$ cat src/rtl/fetch_pkg.sv
// fetch_pkg: shared types and constants for the instruction-fetch stage
package fetch_pkg;
  typedef enum logic [1:0] {F_IDLE, F_REQ, F_WAIT, F_HOLD} fetch_state_t;
  localparam int PC_INC = 4;
  localparam int PC_PLUS8 = 8;
  localparam int NOP_INSTR = 0;
endpackage

$ cat src/rtl/fetch_decode_reg.sv
// fetch_decode_reg: IF/ID pipeline register with enable and synchronous clear
module fetch_decode_reg #(
  parameter int N = 24
) (
  input  logic         clk,
  input  logic         rst,
  input  logic         en,
  input  logic         clr,
  input  logic [N-1:0] instrIn,
  input  logic [N-1:0] pcPlus8In,
  input  logic         validIn,
  output logic [N-1:0] instrD,
  output logic [N-1:0] pcPlus8D,
  output logic         validD
);
  always_ff @(posedge clk or negedge rst)
    if (!rst) begin
      instrD   <= '0;
      pcPlus8D <= '0;
      validD   <= 1'b0;
    end else if (clr) begin
      instrD   <= '0;
      pcPlus8D <= '0;
      validD   <= 1'b0;
    end else if (en) begin
      instrD   <= instrIn;
      pcPlus8D <= pcPlus8In;
      validD   <= validIn;
    end
endmodule

$ cat src/rtl/fetch.sv
// fetch: PC selection, single-outstanding imem handshake and IF/ID register
module fetch
  import fetch_pkg::*;
#(
  parameter int N = 24,
  parameter logic [N-1:0] RESET_PC = '0
) (
  input  logic         clk,
  input  logic         rst,
  input  logic         StallF,
  input  logic         StallD,
  input  logic         FlushD,
  input  logic         BranchTakenE,
  input  logic [N-1:0] ALUResultE,
  input  logic         PCSrcW,
  input  logic [N-1:0] ResultW,
  output logic         IMemReq,
  output logic [N-1:0] IMemAddr,
  input  logic         IMemReady,
  input  logic         IMemValid,
  input  logic [N-1:0] IMemRData,
  output logic [N-1:0] InstrD,
  output logic [N-1:0] PCPlus8D,
  output logic         ValidD,
  output logic         FetchBusy
);
  fetch_state_t state, stateNext;
  logic [N-1:0] pcF, pcNext, bufData, target, deliverData;
  logic squash, squashNext, redirect, dataOk, deliverDirect, deliverBuf, deliver, canGo;

  assign redirect      = BranchTakenE | PCSrcW;
  assign target        = BranchTakenE ? ALUResultE : ResultW;
  assign canGo         = !StallF && !StallD;
  assign dataOk        = state == F_WAIT && IMemValid && !squash && !redirect;
  assign deliverDirect = dataOk && canGo;
  assign deliverBuf    = state == F_HOLD && !redirect && canGo;
  assign deliver       = deliverDirect | deliverBuf;
  assign deliverData   = state == F_HOLD ? bufData : IMemRData;
  assign pcNext        = redirect ? target : deliver ? pcF + N'(PC_INC) : pcF;
  assign IMemReq       = state == F_REQ;
  assign IMemAddr      = pcF;
  assign FetchBusy     = state != F_HOLD && !dataOk;

  always_comb begin
    stateNext  = state;
    squashNext = squash;
    case (state)
      F_IDLE: stateNext = F_REQ;
      F_REQ: begin
        stateNext  = IMemReady ? F_WAIT : F_REQ;
        squashNext = IMemReady && redirect;
      end
      F_WAIT: begin
        stateNext  = !IMemValid ? F_WAIT : (squash || redirect || canGo) ? F_REQ : F_HOLD;
        squashNext = IMemValid ? 1'b0 : squash | redirect;
      end
      default: stateNext = (redirect || canGo) ? F_REQ : F_HOLD;
    endcase
  end

  always_ff @(posedge clk or negedge rst)
    if (!rst) begin
      state   <= F_IDLE;
      pcF     <= RESET_PC;
      squash  <= 1'b0;
      bufData <= '0;
    end else begin
      state  <= stateNext;
      pcF    <= pcNext;
      squash <= squashNext;
      if (dataOk && !canGo) bufData <= IMemRData;
    end

  fetch_decode_reg #(.N(N)) u_decodeReg (
    .clk       (clk),
    .rst       (rst),
    .en        (!StallD),
    .clr       (FlushD),
    .instrIn   (deliver ? deliverData : N'(NOP_INSTR)),
    .pcPlus8In (deliver ? pcF + N'(PC_PLUS8) : '0),
    .validIn   (deliver),
    .instrD    (InstrD),
    .pcPlus8D  (PCPlus8D),
    .validD    (ValidD)
  );
endmodule

$ cat config.mk
export PLATFORM = ihp-sg13g2
export DESIGN_NAME = fetch
export DESIGN_NICKNAME = d
export VERILOG_FILES = /design/src/rtl/fetch_pkg.sv /design/src/rtl/fetch_decode_reg.sv /design/src/rtl/fetch.sv
export SDC_FILE = /design/constraint.sdc
export NUM_CORES = 1
export LEC_CHECK = 0
export BUFFER_PORTS_ARGS = -buffer_cell sg13g2_buf_2
export CAP_MARGIN = 20
export CORE_MARGIN = 30
export CORE_UTILIZATION = 40
export DETAILED_ROUTE_END_ITERATION = 6
export GPL_TIMING_DRIVEN = 0
export HOLD_SLACK_MARGIN = 0.12
export SYNTH_ARGS = -nofsm -noshare
export SYNTH_HDL_FRONTEND = slang
export SYNTH_SLANG_ARGS = --single-unit
$ cat constraint.sdc
create_clock -name clk -period 2.05 [get_ports clk]
set_clock_uncertainty 0.15 [all_clocks]
set_input_delay 0.615 -clock clk [delete_from_list [all_inputs] [get_ports clk]]
set_output_delay 0.615 -clock clk [all_outputs]
set_load 0.05 [all_outputs]
### Word level (Yosys, flattened, before mapping)

Cells that the tools add are included.

| word-level totals | value |
|---|---|
| register bits after elaboration | 100 |
| bits in latches | 0 |
| RAM bits | 0 |
| ROM bits | 0 |
| logic and storage cells | 58 |
| memories kept | 0 |

| cells by class | value |
|---|---|
| add/sub/neg operators | 2 |
| $mul | 0 |
| div/mod/pow operators | 0 |
| magnitude comparators | 0 |
| equal/unequal tests | 5 |
| shift operators | 0 |
| multiplexer cells | 19 |
| bitwise operators | 3 |
| reductions and logical operators | 22 |

Operators by type and width:

| operator | number |
|---|---|
| two-way mux 24 bit | 10 |
| adder 24 x 3 -> 24 bit, second input constant | 1 |
| adder 24 x 4 -> 24 bit, second input constant | 1 |
| logical AND 1 bit | 10 |
| two-way mux 2 bit | 4 |
| zero test 1 bit | 6 |
| case mux 2 bit (3 select lines) | 1 |
| equality test 2 bit, second input constant | 2 |
| nonzero test 2 bit | 2 |
| logical OR 1 bit | 3 |
| two-way mux 1 bit | 3 |
| bitwise OR 1 bit | 3 |
| equality test 2 x 1 -> 1 bit, second input constant | 1 |
| zero test 2 bit | 1 |
| != test 2 x 1 -> 1 bit, second input constant | 1 |
| != test 2 bit, second input constant | 1 |
| case mux 1 bit (2 select lines) | 1 |

### Logic depth before layout (Yosys ltp)

Gate-level depths: netlist of run 1.

| logic depth | value |
|---|---|
| word-level depth | 9 |
| depth in mapped cells | 9 |
| depth with buffers taken out | 5 |

### By module

Synthesis of run 1 repeated with hierarchy kept, for this count alone.

| unflattened totals | value |
|---|---|
| cells, all modules | 655 |
| area total of the unflattened synthesis | 10546.1 sq um |

Modules (own cells, without submodules):

| module | instances | cells an instance | area an instance (sq um) | seq. area each (sq um) |
|---|---|---|---|---|
| fetch | 1 | 442 | 6373.0 | 2498.4 |
| fetch_decode_reg | 1 | 213 | 4173.1 | 2400.5 |

### Least setup slack after synthesis of run 1

No wires, ideal clock.

| path | value |
|---|---|
| path kind | input to output |
| start | input BranchTakenE |
| end | output FetchBusy |
| arrival time | 1493 ps |
| required time | 1285 ps |
| slack | -208 ps |
| cell stages on the path | 6 |
| path buffers | 3 |
| path through | buf_4 -> or2_1 -> buf_1 -> buf_1 -> nor2_1 -> o21ai_1 |

| between the ends | value |
|---|---|
| cells in the longest elaborated chain, start to end | 5 |

RTL lines:

| what | line | source |
|---|---|---|
| start: declaration | fetch.sv:13 | `input logic BranchTakenE,` |
| bitwise OR 1 bit | fetch.sv:31 | `assign redirect = BranchTakenE \| PCSrcW;` |
| zero test 1 bit | fetch.sv:34 | `assign dataOk = state == F_WAIT && IMemValid && !squash && !redirect;` |
| logical AND 1 bit | fetch.sv:34 |  |
| zero test 1 bit | fetch.sv:42 | `assign FetchBusy = state != F_HOLD && !dataOk;` |
| logical AND 1 bit | fetch.sv:42 |  |
| end: declaration | fetch.sv:25 | `output logic FetchBusy` |

No other way between the ends.

### Worst setup path in the final report of run 1

Ends and elaborated chain as after synthesis.

==> results.sh, run 1 <==
export IMPL_worstPathCellList="buf_16 > buf_8 > or2_2 > buf_8 > nor2_2 > o21ai_1 > buf_4"
export IMPL_metal2_length_um=14800
export IMPL_maxCapViolations=0
export IMPL_wl_per_cell_um=34.6
export IMPL_portBuffers=153
export IMPL_clk_pin_slew_worst_paths_ns=0.03
export IMPL_cp_num_buf_inv=4
export IMPL_cts_root_buf="buf_8"
export IMPL_antenna_cells=0
export IMPL_grt_pass1_wl_um=40100
export IMPL_viasPerCell=6.36
export IMPL_cts_inserted_buffers=17
export IMPL_hp_class="reg -> reg"
export IMPL_criticalPathCategory="in -> out"
export IMPL_dpl_hpwl_um=22700
export IMPL_overflow=0
export IMPL_syn_area_um2=9690
export IMPL_yosys_area_top_type_share_pct=50.5
export IMPL_p_switching_mw=1.38
export IMPL_worst_setup_path_start_kind="input pin"
export IMPL_die_area_um2=46500
export IMPL_finalPower_mw=6.01
export IMPL_h_tree_depth=4
export IMPL_synth_seq_cells=100
export IMPL_cp_required_ns=1.28
export IMPL_syn_area_per_cell_um2=17.0
export IMPL_tapCellCount=0
export IMPL_syn_nets=651
export IMPL_critPathTopFamily="buffers and inverters"
export IMPL_utilization_pct=51.5
export IMPL_clock_sinks=100
export IMPL_cpMaxStageDelayCell="or2_2"
export IMPL_drive_gt1_share_pct=27.2
export IMPL_ios=156
export IMPL_routed_wl_um=27800
export IMPL_wl_metal3_um=11900
export IMPL_worstPathMaxFanout=8
export IMPL_synthCells=570
export IMPL_drc=0
export IMPL_pwr_share_comb_pct=18.4
export IMPL_synth_area_leaders="dfrbpq_1 51%, o21ai_1 7.2%, nand2_1 5.3%"
export IMPL_wl_metal4_um=1060
export IMPL_cpMostUsedCell="buf_8"
export IMPL_cts_tree="built"
export IMPL_drtPass1Iterations=4
export IMPL_die_h_um=216
export IMPL_status="finished with violations"
export IMPL_synthFlopType="dfrbpq_1"
export IMPL_end_kind="primary output"
export IMPL_slew_viol_final=0
export IMPL_worst_pin_slew_ns=0.362
export IMPL_areaGrowthSynthToFinish_pct=27.6
export IMPL_seq_power_share_pct=51.7
export IMPL_ys_types=34
export IMPL_final_nets=873
export IMPL_power_per_cell_area_nw_per_um2=486
export IMPL_period_share_pct=97.7
export IMPL_ir_worst_vdd_mv=9.05
export IMPL_rsz0062_at_grt="false"
export IMPL_ys_seq_area_share_pct=50.5
export IMPL_worstPathArrival_ns=1.24
export IMPL_rows=41
export IMPL_sw_frac_of_total_pct=23.0
export IMPL_cpPeakStageDelay_ns=0.15
export IMPL_coreArea_um2=24000
export IMPL_num_vias=5098
export IMPL_ff2ff_setup_slack_ns=0.11
export IMPL_hold_viol=0
export IMPL_die_w_um=216
export IMPL_fmaxAchievable_ghz=0.499
export IMPL_final_cell_mix="171 x buf_2, 100 x dfrbpq_1, 77 x o21ai_1"
export IMPL_yosysWarnings=1
export IMPL_yosys_area_top_type="dfrbpq_1"
export IMPL_ant_nets=0
export IMPL_clock_latency_ns=0.30
export IMPL_drv_fanout=1
export IMPL_p_leak_nw=811
export IMPL_placed_area_um2=11500
export IMPL_clockBufferDepth=2
export IMPL_final_area_um2=12400
export IMPL_start_util_pct=40.3
export IMPL_violations="fanout limit"
export IMPL_antenna_found_initial=0
export IMPL_drt_iter0_drc=283
export IMPL_setup_viol=0
export IMPL_p_clk_share_pct=29.9
export IMPL_layout_commonest_cell="buf_2"
export IMPL_slew_headroom_pct=85.6
export IMPL_grt_start_max_net_pins=17
export IMPL_fin_crit_ns=2.00
export IMPL_place_gp_congestion=0.549
export IMPL_track_usage_pct=7.92
export IMPL_first_global_vias=5288
export IMPL_power_internal_mw=4.63
[flip-flops by register name, summed over array words and instances (netlist names)]
name and count:
IMemAddr 24, bufData 24, u_decodeReg.instrD 24, u_decodeReg.pcPlus8D 24, state 2, squash 1
u_decodeReg.validD 1
[worst min-delay path: stages (launching register included)]
cell and delay (ns):
dfrbpq_1 0.17, nand2_1 0.04, o21ai_1 0.04
[worst paths after layout]
kind	startpoint	endpoint	cells past startpoint
max	BranchTakenE	FetchBusy	7
min	u_decodeReg.pcPlus8D[12]	u_decodeReg.pcPlus8D[12]	2
max reg2reg	IMemAddr[2]	IMemAddr[10]	8
min reg2reg	u_decodeReg.pcPlus8D[12]	u_decodeReg.pcPlus8D[12]	2
max in group asynchronous	rst	u_decodeReg.pcPlus8D[0]	5
min in group asynchronous	rst	u_decodeReg.pcPlus8D[20]	2
[repair_timing]
| action | in CTS | in global routing |
|---|---|---|
| pin swaps | 2 | 0 |
| setup buffers | 3 | 1 |
| resized for setup | 8 | 2 |
| hold buffers | 0 | 0 |
| endpoints found under the setup margin | 1 | 8 |
[power by group through the flow]
stage          Combinational (mW)  Clock, mW  Sequential (mW)
3_3_place_gp                 1.01          0             3.12
6_report                     1.10       1.80             3.11
4_1_cts                      1.10       1.82             3.11
5_1_grt                      1.19       1.89             3.13
3_5_place_dp                 1.09          0             3.13
2_1_floorplan               0.601          0             3.21
[through the flow]
stage | setup TNS (ns) | worst slack [ns] | hold WS [ns] | std cells
detailed placement | -6.76 | -0.492 | 0.125 | 771
CTS | 0 | 0.0108 | 0.133 | 801
global placement | -20.51 | -0.235 | 0.121 | 723
finish | 0 | 0.0462 | 0.130 | 802
global route | 0 | 0.0108 | 0.145 | 802
floorplan | -0.0514 | -0.0514 | 0.148 | 570
[synthesized netlist by cell type, types with 5 or more instances]
library cell / n
a21o_1: 8
a21oi_1: 45
a221oi_1: 6
a22oi_1: 26
and2_1: 32
and4_1: 5
buf_1: 19
buf_2: 17
buf_4: 6
buf_8: 11
dfrbpq_1: 100
inv_1: 14
mux2_1: 25
nand2_1: 71
nand2b_1: 8
nand3_1: 14
nand4_1: 11
nor2_1: 17
nor2b_1: 7
nor3_1: 7
nor4_1: 5
o21ai_1: 77
xnor2_1: 14
xor2_1: 9
[layout make-up]
type	count	area (um2)
Sequential cell	100	4900
Fill cell	1385	11700
Clock inverter	12	65.3
Timing Repair Buffer	205	1810
Clock buffer	17	749
Inverter	15	83.5
Buffer	51	686
Multi-Input combinational cell	402	4080
[metal layers]
metal,global-route usage [%],share of wire [%]
Metal2,20.0,53
Metal5,0,0.014
Metal3,12.2,43
Metal4,0.277,3.8
[kinds of logic after synthesis]
family          count (synthesis)  synth area share [%]
simple gates                  192                  17.6
compound gates                162                  16.3
flops                         100                  50.5
buf+inv                        68                  7.45
mux                            25                  4.68
xor+xnor                       23                  3.44
No activity file was read; power rests on OpenSTA's default activity.
==> run 2: changes to the inputs <==
- CTS_BUF_LIST: unset -> sg13g2_buf_16
==> run 2 against run 1 <==
  * The flow still finishes with violations (fanout limit)
  * First-iteration DRC count shrank 9.2%
  * Global-route usage stayed put
  * Critical path type unchanged
  * Worst setup slack got worse by 0.031 ns
==> results.sh, run 2 (synthesized netlist as in run 1, its figures left out) <==
export IMPL_dpl_hpwl_um=22700
export IMPL_areaGrowthSynthToFinish_pct=28.2
export IMPL_criticalPathCategory="in -> out"
export IMPL_cts_inserted_buffers=17
export IMPL_die_h_um=216
export IMPL_wl_per_cell_um=34.8
export IMPL_holdPathEnd="u_decodeReg.pcPlus8D[12]"
export IMPL_status="finished with violations"
export IMPL_clock_latency_ns=0.22
export IMPL_fin_crit_ns=2.03
export IMPL_cp_required_ns=1.28
export IMPL_grt_start_max_net_pins=17
export IMPL_worst_setup_path_start_kind="input pin"
export IMPL_h_tree_depth=4
export IMPL_hold_viol=0
export IMPL_reg2reg_from="IMemAddr[2]"
export IMPL_grt_pass1_wl_um=40100
export IMPL_routed_wl_um=27800
export IMPL_place_gp_congestion=0.549
export IMPL_first_global_vias=5292
export IMPL_final_cell_mix="171 x buf_2, 100 x dfrbpq_1, 77 x o21ai_1"
export IMPL_end_kind="primary output"
export IMPL_cts_root_buf="buf_16"
export IMPL_worstPathCellList="buf_16 > buf_16 > or2_2 > buf_16 > nor2_2 > o21ai_1 > buf_4"
export IMPL_viasPerCell=6.36
export IMPL_fillerInstances=1377
export IMPL_tapCellCount=0
export IMPL_setup_viol=0
export IMPL_grt_busiest_layer="Metal2"
export IMPL_holdCritStartpoint="u_decodeReg.pcPlus8D[12]"
export IMPL_antenna_found_initial=0
export IMPL_start_util_pct=40.3
export IMPL_fmaxAchievable_ghz=0.491
export IMPL_drv_fanout=1
export IMPL_worst_pin_slew_ns=0.336
export IMPL_ff2ff_setup_slack_ns=0.13
export IMPL_cts_tree="built"
export IMPL_clock_sinks=100
export IMPL_holdPathStages=2
export IMPL_overflow=0
export IMPL_grt_use_metal3_pct=12.3
export IMPL_whs_ns=0.131
export IMPL_rsz0062_at_grt="true"
export IMPL_worstPathMaxFanout=8
export IMPL_die_w_um=216
export IMPL_drive_gt1_share_pct=27.4
export IMPL_ir_worst_vdd_mv=5.24
export IMPL_clockBufferDepth=2
export IMPL_antenna_cells=0
export IMPL_ios=156
export IMPL_drc=0
export IMPL_metal4_usage_pct=0.277
export IMPL_p_leak_nw=810
export IMPL_final_nets=871
export IMPL_ant_nets=0
export IMPL_maxCapViolations=0
export IMPL_power_per_cell_area_nw_per_um2=487
export IMPL_slew_viol_final=0
export IMPL_track_usage_pct=7.92
export IMPL_critPathTopFamily="buffers and inverters"
export IMPL_period_share_pct=99.3
export IMPL_cpMaxStageDelayCell="or2_2"
export IMPL_clk_pin_slew_worst_paths_ns=0.02
export IMPL_portBuffers=153
export IMPL_rows=41
export IMPL_cpMostUsedCell="buf_16"
export IMPL_layout_commonest_cell="buf_2"
export IMPL_wl_metal4_um=1110
export IMPL_metal2_length_um=14800
export IMPL_grt_use_metal2_pct=19.9
export IMPL_cpPeakStageDelay_ns=0.16
export IMPL_drtPass1Iterations=4
export IMPL_cp_num_buf_inv=4
export IMPL_drt_iter0_drc=257
export IMPL_reg2reg_to="IMemAddr[10]"
export IMPL_die_area_um2=46500
export IMPL_slew_headroom_pct=86.6
export IMPL_wl_metal3_um=11900
export IMPL_coreArea_um2=24000
export IMPL_r2r_cells=8
export IMPL_violations="fanout limit"
export IMPL_fin_setup_tns_ns=0
export IMPL_num_vias=5087
export IMPL_hp_class="reg -> reg"
export IMPL_worstPathArrival_ns=1.27
-- run 2: repair_timing --
| action | 4_1_cts | 5_1_grt |
|---|---|---|
| cloned | 0 | 0 |
| setup endpoints to repair | 8 | 8 |
| setup buffers | 1 | 1 |
| pin swaps | 2 | 1 |
| gates resized for setup | 12 | 1 |
| hold buffers | 0 | 0 |
-- run 2: worst register-to-register path, stage delays in order (launching register included) --
cell      delay [ns]
dfrbpq_1        0.20
buf_8           0.09
buf_1           0.18
inv_2           0.10
buf_1           0.20
nor4_2          0.36
nand4_1         0.28
xor2_1          0.15
o21ai_1         0.09
-- run 2: metal layers --
layer	up-vias	part of all wire, %
Metal5	-	0.029
Metal4	4	4.0
Metal3	149	43
Metal1	2514	-
Metal2	2420	53
-- run 2: area by class of cell --
cell class | count | area, um2 | share of cell area, %
flip-flops and latches | 100 | 4900 | 39.4
multi-input cells | 402 | 4080 | 32.9
repair buffers | 203 | 1840 | 14.8
clock buffers | 17 | 771 | 6.21
plain buffers | 51 | 686 | 5.52
inverters | 15 | 83.5 | 0.672
clock inverters | 12 | 65.3 | 0.526
-- run 2: power breakdown --
part,switching [mW],internal (mW),total (mW)
registers,0.102,3.01,3.11
clock network,0.614,1.21,1.83
logic,0.666,0.440,1.11
total,1.38,4.66,6.05
-- run 2: how the worst max path moves through the flow --
stage / startpoint / endpoint / slack (ns) / cells past startpoint
floorplan: PCSrcW / FetchBusy / -0.05 / 6
global placement: rst / IMemAddr[0] / -0.23 / 1
detailed placement: BranchTakenE / FetchBusy / -0.49 / 9
CTS: BranchTakenE / FetchBusy / -0.04 / 8
global route: BranchTakenE / FetchBusy / -0.02 / 7
finish: BranchTakenE / FetchBusy / 0.02 / 7
-- run 2: stage by stage --
stage                     instance area, um2  setup slack [ns]  utilization (%)  power [mW]  std cells
after global placement                 11200            -0.235             46.5        4.14        723
after detailed placement               11500            -0.492             47.9        4.22        771
after global routing                   12400           -0.0186             51.7        6.24        800
final                                  12400            0.0153             51.7        6.05        800
after CTS                              12400           -0.0446             51.7        6.06        800
after floorplan                         9780           -0.0514                -        3.81        570
